**config.mk**
```make
export PLATFORM = asap7
export DESIGN_NAME = round_judge_flat
export DESIGN_NICKNAME = d
export VERILOG_FILES = /design/src/rtl/round_judge_if.sv /design/src/rtl/round_judge.sv /design/src/flat_wrapper.sv
export SDC_FILE = /design/constraint.sdc
export NUM_CORES = 1
export LEC_CHECK = 0
export ABC_AREA = 1
export BUFFER_PORTS_ARGS = -buffer_cell BUFx3_ASAP7_75t_R
export CAP_MARGIN = 10
export CORE_ASPECT_RATIO = 0.9
export CORE_MARGIN = 1
export CORE_UTILIZATION = 62
export CORNER = TC
export CTS_CLUSTER_DIAMETER = 25
export DETAILED_ROUTE_END_ITERATION = 6
export PLACE_DENSITY = 0.87
export SLEW_MARGIN = 20
export SYNTH_ARGS = -nofsm -noshare
export SYNTH_HDL_FRONTEND = slang
export SYNTH_SLANG_ARGS = --single-unit
export TNS_END_PERCENT = 100
```
**constraint.sdc**
```tcl
# times in ps, capacitances in fF
create_clock -name clk -period 858 [get_ports clk]
set_clock_uncertainty 10 [all_clocks]
set_input_delay 171.6 -clock clk [delete_from_list [all_inputs] [get_ports clk]]
set_output_delay 171.6 -clock clk [all_outputs]
set_load 2 [all_outputs]
```
**src/rtl/round_judge_if.sv**
```systemverilog
// Score-keeper / player bus of the round judge.
interface round_judge_if;
  logic        start;
  logic [2:0]  problem;
  logic        round_ack;
  logic        ans_a_valid;
  logic [1:0]  ans_a;
  logic        ans_b_valid;
  logic [1:0]  ans_b;
  logic        ready;
  logic        check1;
  logic        check2;
  logic        lock_a;
  logic        lock_b;
  logic [23:0] timer;
  logic        game_over;

  // Driver side: players and score keeper.
  modport master (
    output start, problem, round_ack, ans_a_valid, ans_a, ans_b_valid, ans_b,
    input  ready, check1, check2, lock_a, lock_b, timer, game_over
  );

  // Judge side.
  modport slave (
    input  start, problem, round_ack, ans_a_valid, ans_a, ans_b_valid, ans_b,
    output ready, check1, check2, lock_a, lock_b, timer, game_over
  );
endinterface

```
**src/rtl/round_judge.sv**
```systemverilog
// Per-question round controller: runs the answer window, latches each player's
// first answer, judges it against KEY and holds the verdict until round_ack.
module round_judge #(
  parameter int unsigned ROUND_CYCLES = 50_000_000,
  parameter int unsigned NUM_PROBLEMS = 5,
  parameter logic [15:0] KEY          = 16'h0000
) (
  input logic          clk,
  input logic          greset,
  round_judge_if.slave bus
);

  typedef enum logic [2:0] {StIdle, StArmed, StVerdict, StGap, StDone} state_e;

  localparam logic [23:0] TimerLoad    = 24'(ROUND_CYCLES - 1);
  localparam logic [2:0]  ProblemLimit = 3'(NUM_PROBLEMS);

  state_e      state_q, state_d;
  logic [23:0] timer_q, timer_d;
  logic        lock_a_q, lock_a_d, lock_b_q, lock_b_d;
  logic [1:0]  ans_a_q, ans_a_d, ans_b_q, ans_b_d;
  logic        ready_q, ready_d;
  logic        check1_q, check1_d, check2_q, check2_d;
  logic        game_over_q, game_over_d;
  logic [1:0]  key_sel;

  assign key_sel = KEY[{bus.problem, 1'b0} +: 2];

  // State and output registers, synchronous reset.
  always_ff @(posedge clk) begin
    if (greset) begin
      state_q     <= StIdle;
      timer_q     <= '0;
      lock_a_q    <= 1'b0;
      lock_b_q    <= 1'b0;
      ans_a_q     <= '0;
      ans_b_q     <= '0;
      ready_q     <= 1'b0;
      check1_q    <= 1'b0;
      check2_q    <= 1'b0;
      game_over_q <= 1'b0;
    end else begin
      state_q     <= state_d;
      timer_q     <= timer_d;
      lock_a_q    <= lock_a_d;
      lock_b_q    <= lock_b_d;
      ans_a_q     <= ans_a_d;
      ans_b_q     <= ans_b_d;
      ready_q     <= ready_d;
      check1_q    <= check1_d;
      check2_q    <= check2_d;
      game_over_q <= game_over_d;
    end
  end

  // Next-state: answer capture, window timing, verdict and round sequencing.
  always_comb begin
    state_d     = state_q;
    timer_d     = timer_q;
    lock_a_d    = lock_a_q;
    lock_b_d    = lock_b_q;
    ans_a_d     = ans_a_q;
    ans_b_d     = ans_b_q;
    ready_d     = ready_q;
    check1_d    = check1_q;
    check2_d    = check2_q;
    game_over_d = game_over_q;

    case (state_q)
      StIdle: begin
        if (bus.start) begin
          state_d  = StArmed;
          timer_d  = TimerLoad;
          lock_a_d = 1'b0;
          lock_b_d = 1'b0;
          ans_a_d  = '0;
          ans_b_d  = '0;
        end
      end
      StArmed: begin
        if (bus.ans_a_valid && !lock_a_q) begin
          ans_a_d  = bus.ans_a;
          lock_a_d = 1'b1;
        end
        if (bus.ans_b_valid && !lock_b_q) begin
          ans_b_d  = bus.ans_b;
          lock_b_d = 1'b1;
        end
        if (timer_q != '0) begin
          timer_d = timer_q - 24'd1;
        end
        // Judge on the next-state locks so a strobe on the closing edge counts.
        if (timer_q == '0 || (lock_a_d && lock_b_d)) begin
          state_d  = StVerdict;
          ready_d  = 1'b1;
          check1_d = lock_a_d && (ans_a_d == key_sel);
          check2_d = lock_b_d && (ans_b_d == key_sel);
        end
      end
      StVerdict: begin
        if (bus.round_ack) begin
          state_d  = StGap;
          ready_d  = 1'b0;
          check1_d = 1'b0;
          check2_d = 1'b0;
        end
      end
      StGap: begin
        // problem was advanced by the score keeper on the ack edge.
        if (bus.problem >= ProblemLimit) begin
          state_d     = StDone;
          game_over_d = 1'b1;
          timer_d     = '0;
          lock_a_d    = 1'b0;
          lock_b_d    = 1'b0;
        end else begin
          state_d  = StArmed;
          timer_d  = TimerLoad;
          lock_a_d = 1'b0;
          lock_b_d = 1'b0;
          ans_a_d  = '0;
          ans_b_d  = '0;
        end
      end
      StDone: begin
      end
      default: begin
        state_d = StIdle;
      end
    endcase
  end

  assign bus.ready     = ready_q;
  assign bus.check1    = check1_q;
  assign bus.check2    = check2_q;
  assign bus.lock_a    = lock_a_q;
  assign bus.lock_b    = lock_b_q;
  assign bus.timer     = timer_q;
  assign bus.game_over = game_over_q;

endmodule

```
**src/flat_wrapper.sv**
```systemverilog
// flat-port wrapper written by rule: the top's interface ports become plain ports
module round_judge_flat 
#(
  parameter int unsigned ROUND_CYCLES = 50_000_000,
  parameter int unsigned NUM_PROBLEMS = 5,
  parameter logic [15:0] KEY          = 16'h0000
)
  (clk, greset, bus_start, bus_problem, bus_round_ack, bus_ans_a_valid, bus_ans_a, bus_ans_b_valid, bus_ans_b, bus_ready, bus_check1, bus_check2, bus_lock_a, bus_lock_b, bus_timer, bus_game_over);
  round_judge_if bus_i ();
  input logic clk;
  input logic greset;
  input wire logic [$bits(bus_i.start)-1:0] bus_start;
  input wire logic [$bits(bus_i.problem)-1:0] bus_problem;
  input wire logic [$bits(bus_i.round_ack)-1:0] bus_round_ack;
  input wire logic [$bits(bus_i.ans_a_valid)-1:0] bus_ans_a_valid;
  input wire logic [$bits(bus_i.ans_a)-1:0] bus_ans_a;
  input wire logic [$bits(bus_i.ans_b_valid)-1:0] bus_ans_b_valid;
  input wire logic [$bits(bus_i.ans_b)-1:0] bus_ans_b;
  output wire logic [$bits(bus_i.ready)-1:0] bus_ready;
  output wire logic [$bits(bus_i.check1)-1:0] bus_check1;
  output wire logic [$bits(bus_i.check2)-1:0] bus_check2;
  output wire logic [$bits(bus_i.lock_a)-1:0] bus_lock_a;
  output wire logic [$bits(bus_i.lock_b)-1:0] bus_lock_b;
  output wire logic [$bits(bus_i.timer)-1:0] bus_timer;
  output wire logic [$bits(bus_i.game_over)-1:0] bus_game_over;
  assign bus_i.start = bus_start;
  assign bus_i.problem = bus_problem;
  assign bus_i.round_ack = bus_round_ack;
  assign bus_i.ans_a_valid = bus_ans_a_valid;
  assign bus_i.ans_a = bus_ans_a;
  assign bus_i.ans_b_valid = bus_ans_b_valid;
  assign bus_i.ans_b = bus_ans_b;
  assign bus_ready = bus_i.ready;
  assign bus_check1 = bus_i.check1;
  assign bus_check2 = bus_i.check2;
  assign bus_lock_a = bus_i.lock_a;
  assign bus_lock_b = bus_i.lock_b;
  assign bus_timer = bus_i.timer;
  assign bus_game_over = bus_i.game_over;
  round_judge #(.ROUND_CYCLES(ROUND_CYCLES), .NUM_PROBLEMS(NUM_PROBLEMS), .KEY(KEY)) u_core (.clk(clk), .greset(greset), .bus(bus_i));
endmodule
```
==> key figures, run 1 <==
Timing
  • Setup violations, final: 0
  • Fin crit period: between 500 and 600 ps
  • Unrepaired setup endpoints after global routing: no
  • Final period util: 66.0%
  • Hold Vio Cnt, Final: 0
  • Final worst slack: ~290 ps
  • Fmax achieved: around 1.8 GHz
  • Worst Tran Pin Value: 243 ps
  • Max Transition Viols Final: 0
  • Hold WS: between 50 and 60 ps
  • Worst slew margin: 24.0%
  • Final setup TNS: 0 ps

Power and ir drop
  • Leakage: 33.8 nW
  • Worst vdd ir: 1.74 mV
  • Pwr Density: 7860 nW/um^2
  • Post-route total power: between 0.0003 and 0.0004 W

Final layout
  • Sequential Area: between 10 and 15 sq um
  • Fillers: 308
  • Most frequent cells in the layout: NAND2x1, INVx1, BUFx3
  • Commonest non-fill, non-tap cell in the layout: NAND2x1
  • Area Growth Syn to Fin: 14.5%
  • Final instance area: 40.6 sq um
  • N_diodes: 0
  • Share of cells above drive strength 1: 28.4%
  • Final nets: 354
  • Multi-input gate area: 22.0 sq um

Synth
  • Mapped Area: between 30 and 40 sq um
  • Mapped Cells: 300
  • Ys Warns: 1
  • Largest family of logic cells by synthesized area: simple AND/OR/NAND/NOR gates
  • Async SR Flop Fraction: 0%
  • Simple-Gate Fraction of Synth Area: 31.5%
  • Syn nets: 313
  • Seq cells post-synth: 37
  • Post-synthesis sequential area ratio: 30.4%
  • Synth cell types: 28
  • Syn Area/Cell: 0.118 sq um
  • Most used DFF post-synth: DFFHQNx1
  • Compound-gate portion of the synthesized area: approximately 28%
  • Area share of xor/xnor cells in the synthesized design: roughly 2.7%
  • Adder-Cell Fraction of Synth Area: 0%

Run status
  • Status: finished clean

Clocking
  • CTS H-tree lvls: 2
  • Clock Tree Buf Depth: 2
  • Post-CTS setup buffers: 0
  • Post_cts resized: 0
  • Root Driver: BUFx2
  • Worst-path clk slew: 36 ps
  • Total CTS buffers: 5
  • Clk sinks: 37
  • TritonCTS clock tree: done
  • Cts hold-fix bufs: 0
  • Clk Latency, worst-skew pair: roughly 55 ps

Floorplanning
  • FP Rows: 26
  • Core area: between 50 and 60 sq um
  • Top-Level Pins: 43
  • Die X: about 10 um
  • Initial Util: 63.7%
  • Die span in y: 9.18 um
  • Die ar.: 91.6 sq um

Global routing
  • M4 Use GR: 2.78%
  • Pin count of the biggest net entering global routing: 28
  • GRT Overall Usage: ~8.8%
  • First-pass GRT wire length: 1.05 mm
  • M2 GRT Util: about a fifth
  • M3 Usage GRT: around 17%
  • Top Usage Layer GRT: M2
  • Vias in the first global route: roughly 2.5k
  • Overflow after GRT: 0

Worst setup path
  • CP Max Fanout: 24
  • Worst endpoint required time: 898 ps
  • Kind of critical path: flop to flop
  • Crit path DAT: 606 ps
  • Startpoint type of the worst setup path: flop
  • CP Capture Type: flop

Routing
  • DR iter-0 viols: 36
  • Final ANT Viol Nets: 0
  • WL final: 636 um
  • Vias: 2634
  • First-pass detailed-route iteration total: 4
  • DRC: 0
  • WL/cell: between 1.5 and 2 um
  • Routed vias/inst: between 6 and 7

Worst hold path
  • Min-delay worst type: flop to flop

Placement
  • Placed Area: around 40 sq um
  • GP Congestion: 0.548
  • Post-Place Worst Slack: 305 ps
  • HPWL Detailed: 477 um
  • Port Buffer Count: 42

Job
  • Max-cap violations: 0
==> sequential cells by signal (all words and copies together), names as in the netlist <==
signal / count
u_core.bus.timer: 24
u_core.state_q: 3
u_core.ans_a_q: 2
u_core.ans_b_q: 2
u_core.bus.check1: 1
u_core.bus.check2: 1
u_core.bus.game_over: 1
u_core.bus.lock_a: 1
u_core.bus.lock_b: 1
u_core.bus.ready: 1
==> report_power, final <==
group	switching [W]	internal, W	leakage, nW
sequential	0.0000229	0.0000818	8.31
clock	0.0000177	0.00000964	0.622
combinational	0.000110	0.0000773	24.9
total	0.000151	0.000169	33.8
==> cell type report <==
cell class | instances | area share [%]
multi-input cells | 209 | 54.1
flip-flops and latches | 37 | 26.5
repair buffers | 42 | 9.04
inverters | 46 | 5.09
well taps | 52 | 3.73
clock buffers | 7 | 1.36
clock inverters | 1 | 0.179
==> cells in the mapped netlist (2+ instances only) <==
master / number / area share, %
INVx2: 4 / 0.66
AOI211x1: 3 / 1.5
OA21x2: 12 / 3.4
NOR2x1: 24 / 5.9
INVx1: 42 / 5.2
NAND2x2: 3 / 1.2
NAND3x1: 6 / 2.7
AND2x2: 14 / 3.4
OAI21x1: 10 / 3.3
BUFx2: 6 / 1.2
OR2x2: 2 / 0.49
AOI21x1: 27 / 8.9
AND3x1: 8 / 2.0
AOI221x1: 6 / 3.4
NOR2x2: 2 / 0.82
DFFHQNx1: 37 / 30
NOR3x1: 2 / 0.90
NAND2x1: 51 / 13
AND3x2: 2 / 0.57
OA211x2: 2 / 0.66
AO21x1: 25 / 6.2
XOR2x2: 6 / 2.7
==> layer usage <==
layer,share of wire [%],wire [um]
M7,0,0
M4,9.4,60
M3,47,300
M2,39,248
M5,4.1,26
M6,0,0
==> worst max-delay path, stage by stage (launching register included) <==
cell and delay, ps:
DFFHQNx1 74, INVx1 21, AND3x1 106, INVx2 85, OAI21x1 139, INVx2 68
NAND2x1 35, AOI21x1 13
==> metrics by stage <==
step | instances | utilization [%]
6_report | 394 | 72.9
5_1_grt | 394 | 72.9
4_1_cts | 394 | 72.9
3_5_place_dp | 386 | 71.8
3_3_place_gp | 386 | 71.8
2_1_floorplan | 300 | -
==> cell families (layout without fill, tap and decap cells) <==
group           count (synthesis)  in the layout
xor+xnor                        6              6
buf+inv                        54             96
flops                          37             37
compound gates                 86             86
simple gates                  117            117
==> final timing paths <==
path | startpoint | slack, ps | depth (start not counted) | endpoint
setup / recovery | u_core.state_q[0]$_SDFFE_PP0P_ | 292 | 7 | u_core.bus.timer[11]$_SDFFE_PP0P_
hold / removal | u_core.bus.ready$_SDFFE_PP0P_ | 56 | 2 | u_core.bus.ready$_SDFFE_PP0P_
setup reg to reg | u_core.state_q[0]$_SDFFE_PP0P_ | 292 | 7 | u_core.bus.timer[11]$_SDFFE_PP0P_
hold reg to reg | u_core.bus.ready$_SDFFE_PP0P_ | 56 | 2 | u_core.bus.ready$_SDFFE_PP0P_
No activity file was read; power rests on OpenSTA's default activity.
==> run 2, diff against run 1 <==
ABC_AREA = 0   (was 1)
CORE_UTILIZATION = 52   (was 62)
PLACE_DENSITY = 0.78   (was 0.87)
clock period = 470 ps   (was 858 ps; I/O delays follow)
==> key figures, run 2 <==
Run status
  • Status: finished clean (unchanged)

Final layout
  • Final instance area: 39.9 sq um (was 40.6 sq um)
  • Commonest non-fill, non-tap cell in the layout: BUFx3 (was NAND2x1)
  • Max reg flops: 24 (unchanged)
  • Share of cells above drive strength 1: 35.9% (was 28.4%)
  • Area Growth Syn to Fin: 12.7% (was 14.5%)
  • Fillers: 357 (was 308)
  • Final nets: 325 (was 354)
  • Most frequent cells in the layout: BUFx3, DFFHQNx1, INVx1 (was NAND2x1, INVx1, BUFx3)
  • N_diodes: 0 (unchanged)

Routing
  • Vias: 2832 (was 2634)
  • DRC: 0 (unchanged)
  • Routed vias/inst: 7.70 (was 6.69)
  • WL final: 739 um (was 636 um)
  • M3 wire length: 324 um (was 300 um)
  • Final ANT Viol Nets: 0 (unchanged)
  • DR iter-0 viols: 43 (was 36)
  • First-pass detailed-route iteration total: 3 (was 4)
  • WL/cell: 2.01 um (was 1.61 um)
  • WL M4: 96 um (was 60 um)
  • Wire length on M2: 296 um (was 248 um)

Synth
  • Post-synthesis sequential area ratio: 30.5% (was 30.4%)
  • Synth cell types: 37 (was 28)
  • Syn Area/Cell: 0.127 sq um (was 0.118 sq um)
  • Most common cell in the netlist: DFFHQNx1 (was NAND2x1)
  • Most used DFF post-synth: DFFHQNx1 (unchanged)
  • Seq cells post-synth: 37 (unchanged)
  • Syn nets: 291 (was 313)
  • Largest cells by area after synthesis: DFFHQNx1, AOI21x1, OA211x2 (was DFFHQNx1, NAND2x1, AOI21x1)
  • Top-area cell type share of the netlist area: 30.5% (was 30.4%)
  • Mapped Area: 35.4 sq um (was 35.5 sq um)
  • Post-synth top cells: DFFHQNx1, INVx1, NAND2x1 (was NAND2x1, INVx1, DFFHQNx1)
  • Ys Warns: 1 (unchanged)
  • Largest area contributor in the netlist: DFFHQNx1 (unchanged)
  • Async SR Flop Fraction: 0% (unchanged)
  • Mapped Cells: 278 (was 300)

Worst hold path
  • Hold Crit Start: u_core.bus.game_over$_SDFFE_PP0P_ (was u_core.bus.ready$_SDFFE_PP0P_)
  • Min-delay worst type: flop to flop (unchanged)
  • Hold path depth: 1 (was 2)
  • Hold Path End: u_core.bus.game_over$_SDFFE_PP0P_ (was u_core.bus.ready$_SDFFE_PP0P_)

Clocking
  • Root Driver: BUFx2 (unchanged)
  • Total CTS buffers: 5 (unchanged)
  • TritonCTS clock tree: done (unchanged)
  • Clk Latency, worst-skew pair: 54 ps (was 55 ps)
  • CTS H-tree lvls: 2 (unchanged)
  • Clk sinks: 37 (unchanged)
  • Post_cts resized: 0 (unchanged)
  • Worst-path clk slew: 34 ps (was 36 ps)
  • Post-CTS setup buffers: 0 (unchanged)
  • Cts hold-fix bufs: 0 (unchanged)
  • Clock Tree Buf Depth: 2 (unchanged)

Power and ir drop
  • Pwr Density: 9060 nW/um^2 (was 7860 nW/um^2)
  • Leakage: 33.2 nW (was 33.8 nW)
  • Worst vdd ir: 1.98 mV (was 1.74 mV)

Floorplanning
  • FP Rows: 28 (was 26)
  • Die X: 10.7 um (was 9.98 um)
  • Initial Util: 54.1% (was 63.7%)
  • Die span in y: 9.82 um (was 9.18 um)
  • Die ar.: 105 sq um (was 91.6 sq um)
  • Core area: 65.3 sq um (was 55.7 sq um)
  • Top-Level Pins: 43 (unchanged)

Timing
  • Setup violations, final: 0 (unchanged)
  • Hold WS: 43.2 ps (was 56.1 ps)
  • Hold Vio Cnt, Final: 0 (unchanged)
  • Worst Tran Pin Value: 156 ps (was 243 ps)
  • Worst slew margin: 51.3% (was 24.0%)
  • Final period util: 73.1% (was 66.0%)
  • Unrepaired setup endpoints after global routing: no (unchanged)
  • Max Transition Viols Final: 0 (unchanged)
  • Final setup TNS: 0 ps (unchanged)
  • Fin crit period: 344 ps (was 566 ps)
  • Fmax achieved: 2.91 GHz (was 1.77 GHz)

Placement
  • GP Congestion: 0.558 (was 0.548)
  • Port Buffer Count: 42 (unchanged)
  • Placed Area: 39.3 sq um (was 40.0 sq um)
  • HPWL Detailed: 546 um (was 477 um)

Global routing
  • Overflow after GRT: 0 (unchanged)
  • Vias in the first global route: 2545 (was 2460)
  • First-pass GRT wire length: 1.20 mm (was 1.05 mm)
  • GRT Overall Usage: 8.75% (was 8.79%)
  • Pin count of the biggest net entering global routing: 23 (was 28)

Worst setup path
  • R2R cell count: 6 (was 7)
  • Most frequent CP cell: OR3x1 (was INVx2)
  • Reg2reg start: u_core.state_q[2]$_SDFFE_PP0P_ (was u_core.state_q[0]$_SDFFE_PP0P_)
  • Crit path DAT: 375 ps (was 606 ps)
  • R2R Setup Slk: 126 ps (was 292 ps)
  • CP top delay family: flip-flops (was buffers and inverters)
  • Worst stage delay on the critical path: 93 ps (was 139 ps)
  • CP Capture Type: flop (unchanged)
  • FF-to-FF End: u_core.bus.timer[5]$_SDFFE_PP0P_ (was u_core.bus.timer[11]$_SDFFE_PP0P_)
  • Startpoint type of the worst setup path: flop (unchanged)
  • Slowest CP cell: DFFHQNx1 (was OAI21x1)
  • Worst endpoint required time: 501 ps (was 898 ps)
  • Kind of critical path: flop to flop (unchanged)
  • WP buf/inv: 2 (was 3)
  • CP Max Fanout: 13 (was 24)
  • Critical Path, Cell by Cell: INVx1 > OR3x1 > BUFx3 > AOI21x1 > OR3x1 > OA211x2 (was INVx1 > AND3x1 > INVx2 > OAI21x1 > INVx2 > NAND2x1 > AOI21x1)

Job
  • Max-cap violations: 0 (unchanged)
## run 2: cell types whose count changed after synthesis, moves of 5 or more
cell and delta:
AND4x1 +13, AOI21x1 -11, OA211x2 +14, INVx1 -7, AND4x2 +8, AO21x1 -13
NAND3x1 -5, XOR2x2 -6, OR3x1 +10, NOR2x1 -12, NAND2x1 -33
## run 2: kinds of logic (layout without fill, tap and decap cells)
| logic type | Yosys count | count (layout) | synth area share [%] |
|---|---|---|---|
| DFF | 37 | 37 | 30.5 |
| and+or+nand+nor | 108 | 108 | 30.6 |
| AOI/OAI and AO/OA | 82 | 82 | 30.5 |
| buffers and inverters | 51 | 85 | 8.41 |
## run 2: routing by layer
layer / share of wire (%) / GRT usage (%) / up-vias
M1: - / - / 1086
M2: 40 / 21.9 / 1508
M3: 44 / 15.5 / 210
M4: 13 / 3.21 / 28
M5: 2.8 / 2.23 / 0
M6: 0 / 0 / 0
M7: 0 / 0 / -
## run 2: worst max-delay path by stage
stage,startpoint,endpoint,slack [ps],cells past startpoint
detailed placement,u_core.state_q[2]$_SDFFE_PP0P_,u_core.bus.timer[5]$_SDFFE_PP0P_,131,6
CTS,u_core.state_q[2]$_SDFFE_PP0P_,u_core.bus.timer[5]$_SDFFE_PP0P_,130,6
finish,u_core.state_q[2]$_SDFFE_PP0P_,u_core.bus.timer[5]$_SDFFE_PP0P_,126,6
floorplan,u_core.bus.timer[4]$_SDFFE_PP0P_,u_core.bus.timer[18]$_SDFFE_PP0P_,173,6
global placement,u_core.state_q[2]$_SDFFE_PP0P_,u_core.bus.timer[5]$_SDFFE_PP0P_,138,6
global route,u_core.state_q[2]$_SDFFE_PP0P_,u_core.bus.timer[22]$_SDFFE_PP0P_,118,6
## run 2: final cells by class
| cell class | count | area, sq um | area share [%] |
|---|---|---|---|
| inverter | 35 | 1.53 | 3.84 |
| tap | 56 | 1.63 | 4.10 |
| clock buffer | 7 | 0.554 | 1.39 |
| timing repair buffer | 43 | 3.76 | 9.44 |
| sequential | 37 | 10.8 | 27.1 |
| multi-input combinational | 190 | 21.6 | 54.2 |
## run 2: report_power, final
part	total, W	internal (W)	switching, W
Sequential	0.000135	0.000117	0.0000186
Combinational	0.000178	0.0000797	0.0000985
Clock	0.0000477	0.0000168	0.0000309
## run 2: worst register-to-register path: cells and delay by family (launching register included)
kind	cells	stage delay, ps
flops	1	93
buf+inv	2	92
simple gates	2	86
compound gates	2	51
## run 2: stage by stage
step                utilization, %  setup slack [ps]  cells  total power [W]
floorplan                        -               173    278         0.000286
global route                  61.0               118    368         0.000372
CTS                           61.0               130    368         0.000361
finish                        61.0               126    368         0.000361
detailed placement            60.2               131    361         0.000317
global placement              60.2               138    361         0.000315
==> run 3, diff against run 2 <==
ABC_AREA = 1   (was 0)
CORE_UTILIZATION = 57   (was 52)
PLACE_DENSITY = 0.81   (was 0.78)
clock period = 351 ps   (was 470 ps; I/O delays follow)
==> key figures, run 3 (synthesized netlist as in run 1, its figures left out) <==
Worst setup path
  • CP Depth: 7 (was 6)
  • WP buf/inv: 3 (was 2)
  • Critical Path, Cell by Cell: INVx1 > AND3x1 > INVx2 > AND2x2 > INVx1 > OA21x2 > AOI211x1 (was INVx1 > OR3x1 > BUFx3 > AOI21x1 > OR3x1 > OA211x2)
  • CP top delay family: buffers and inverters (was flip-flops)
  • R2R cell count: 7 (was 6)
  • Most frequent CP cell: INVx1 (was OR3x1)
  • Kind of critical path: flop to flop (unchanged)
  • Worst stage delay on the critical path: 72 ps (was 93 ps)
  • Crit path DAT: 371 ps (was 375 ps)
  • Slowest CP cell: DFFHQNx1 (unchanged)
  • CP Capture Type: flop (unchanged)
  • R2R Setup Slk: 18 ps (was 126 ps)
  • CP Max Fanout: 10 (was 13)
  • Worst endpoint required time: 389 ps (was 501 ps)
  • Startpoint type of the worst setup path: flop (unchanged)

Final layout
  • Final nets: 362 (was 325)
  • Most frequent cells in the layout: NAND2x1, BUFx3, INVx1 (was BUFx3, DFFHQNx1, INVx1)
  • Share of cells above drive strength 1: 29.8% (was 35.9%)
  • Commonest non-fill, non-tap cell in the layout: NAND2x1 (was BUFx3)
  • Area Growth Syn to Fin: 16.4% (was 12.7%)
  • Max reg flops: 24 (unchanged)
  • N_diodes: 0 (unchanged)
  • Fillers: 352 (was 357)
  • Final Util: 68.6% (was 61.0%)

Routing
  • WL final: 638 um (was 739 um)
  • Wire length on M2: 262 um (was 296 um)
  • DRC: 0 (unchanged)
  • Routed vias/inst: 6.40 (was 7.70)
  • Vias: 2579 (was 2832)
  • WL M4: 52 um (was 96 um)
  • WL/cell: 1.58 um (was 2.01 um)
  • M3 wire length: 297 um (was 324 um)
  • First-pass detailed-route iteration total: 3 (unchanged)
  • Final ANT Viol Nets: 0 (unchanged)
  • DR iter-0 viols: 38 (was 43)

Timing
  • Final period util: 94.9% (was 73.1%)
  • Fin crit period: 333 ps (was 344 ps)
  • Worst Tran Pin Value: 113 ps (was 156 ps)
  • Worst slew margin: 64.6% (was 51.3%)
  • Hold Vio Cnt, Final: 0 (unchanged)
  • Max Transition Viols Final: 0 (unchanged)
  • Setup violations, final: 0 (unchanged)
  • Hold WS: 43.4 ps (was 43.2 ps)
  • Final setup TNS: 0 ps (unchanged)
  • Final worst slack: 17.9 ps (was 126 ps)
  • Fmax achieved: 3.00 GHz (was 2.91 GHz)
  • Unrepaired setup endpoints after global routing: no (unchanged)

Floorplanning
  • Die X: 10.3 um (was 10.7 um)
  • Initial Util: 58.9% (was 54.1%)
  • Top-Level Pins: 43 (unchanged)
  • Core area: 60.2 sq um (was 65.3 sq um)
  • Die ar.: 97.9 sq um (was 105 sq um)
  • Die span in y: 9.49 um (was 9.82 um)
  • FP Rows: 27 (was 28)

Power and ir drop
  • Post-route total power: 0.000791 W (was 0.000361 W)
  • Worst vdd ir: 4.31 mV (was 1.98 mV)
  • Pwr Density: 19100 nW/um^2 (was 9060 nW/um^2)
  • Leakage: 34.8 nW (was 33.2 nW)

Global routing
  • GRT Overall Usage: 8.30% (was 8.75%)
  • Pin count of the biggest net entering global routing: 28 (was 23)
  • First-pass GRT wire length: 1.06 mm (was 1.20 mm)
  • Vias in the first global route: 2412 (was 2545)
  • Overflow after GRT: 0 (unchanged)

Worst hold path
  • Hold path depth: 3 (was 1)
  • Min-delay worst type: input pin to flop (was flop to flop)

Clocking
  • Post_cts resized: 0 (unchanged)
  • CTS H-tree lvls: 2 (unchanged)
  • Root Driver: BUFx2 (unchanged)
  • Clk sinks: 37 (unchanged)
  • Total CTS buffers: 5 (unchanged)
  • Post-CTS setup buffers: 0 (unchanged)
  • Clk Latency, worst-skew pair: 52 ps (was 54 ps)
  • Cts hold-fix bufs: 0 (unchanged)
  • Worst-path clk slew: 33 ps (was 34 ps)
  • TritonCTS clock tree: done (unchanged)
  • Clock Tree Buf Depth: 2 (unchanged)

Run status
  • Status: finished clean (unchanged)

Placement
  • HPWL Detailed: 499 um (was 546 um)
  • Port Buffer Count: 42 (unchanged)
  • GP Congestion: 0.534 (was 0.558)
  • Post-Place Worst Slack: 24.2 ps (was 131 ps)

Job
  • Max-cap violations: 0 (unchanged)
==> run 3: changes by cell type in the layout (fill, tap and decap cells not counted), moves of 6 or more <==
cell	change
NAND2x1	+33
AO21x1	+13
NOR2x1	+12
AND4x1	-13
XOR2x2	+6
OR3x1	-10
OA211x2	-14
AND4x2	-8
INVx1	+7
AOI21x1	+11
BUFx3	+7
==> run 3: per-layer routing <==
layer / GRT usage, % / share of wire, %
M2: 18.2 / 41
M3: 16.3 / 47
M4: 2.83 / 8.2
M5: 3.05 / 4.1
M6: 0 / 0
M7: 0 / 0
==> run 3: power breakdown <==
group          switching [W]   total, W  internal, W  leakage, nW
Sequential         0.0000540   0.000254     0.000200         8.31
Combinational       0.000275   0.000475     0.000200         26.0
Clock              0.0000397  0.0000622    0.0000225        0.546
==> run 3: tightest hold or removal path, delay by kind of cell <==
kind	cells	cell delay [ps]
compound gates	1	19
simple gates	1	19
buf+inv	1	15
==> run 3: worst paths after layout <==
| path | from | end |
|---|---|---|
| max | u_core.state_q[0]$_SDFFE_PP0P_ | u_core.bus.timer[4]$_SDFFE_PP0P_ |
| min | bus_ans_a_valid | u_core.bus.lock_a$_SDFFE_PP0P_ |
| min reg2reg | u_core.bus.check1$_SDFFE_PP0P_ | u_core.bus.check1$_SDFFE_PP0P_ |
| max reg2reg | u_core.state_q[0]$_SDFFE_PP0P_ | u_core.bus.timer[4]$_SDFFE_PP0P_ |
==> run 3: layout make-up <==
| type | count | area (sq um) | share of cell area [%] |
|---|---|---|---|
| clock buffers | 7 | 0.554 | 1.34 |
| inverters | 46 | 2.07 | 5.01 |
| multi-input cells | 209 | 22.0 | 53.2 |
| flip-flops and latches | 37 | 10.8 | 26.1 |
| well taps | 54 | 1.57 | 3.81 |
| repair buffers | 50 | 4.37 | 10.6 |
==> run 3: through the flow <==
step,instance area (sq um),cells
floorplan,35.5,300
global placement,40.8,396
detailed placement,40.8,396
CTS,41.3,403
global route,41.3,403
finish,41.3,403
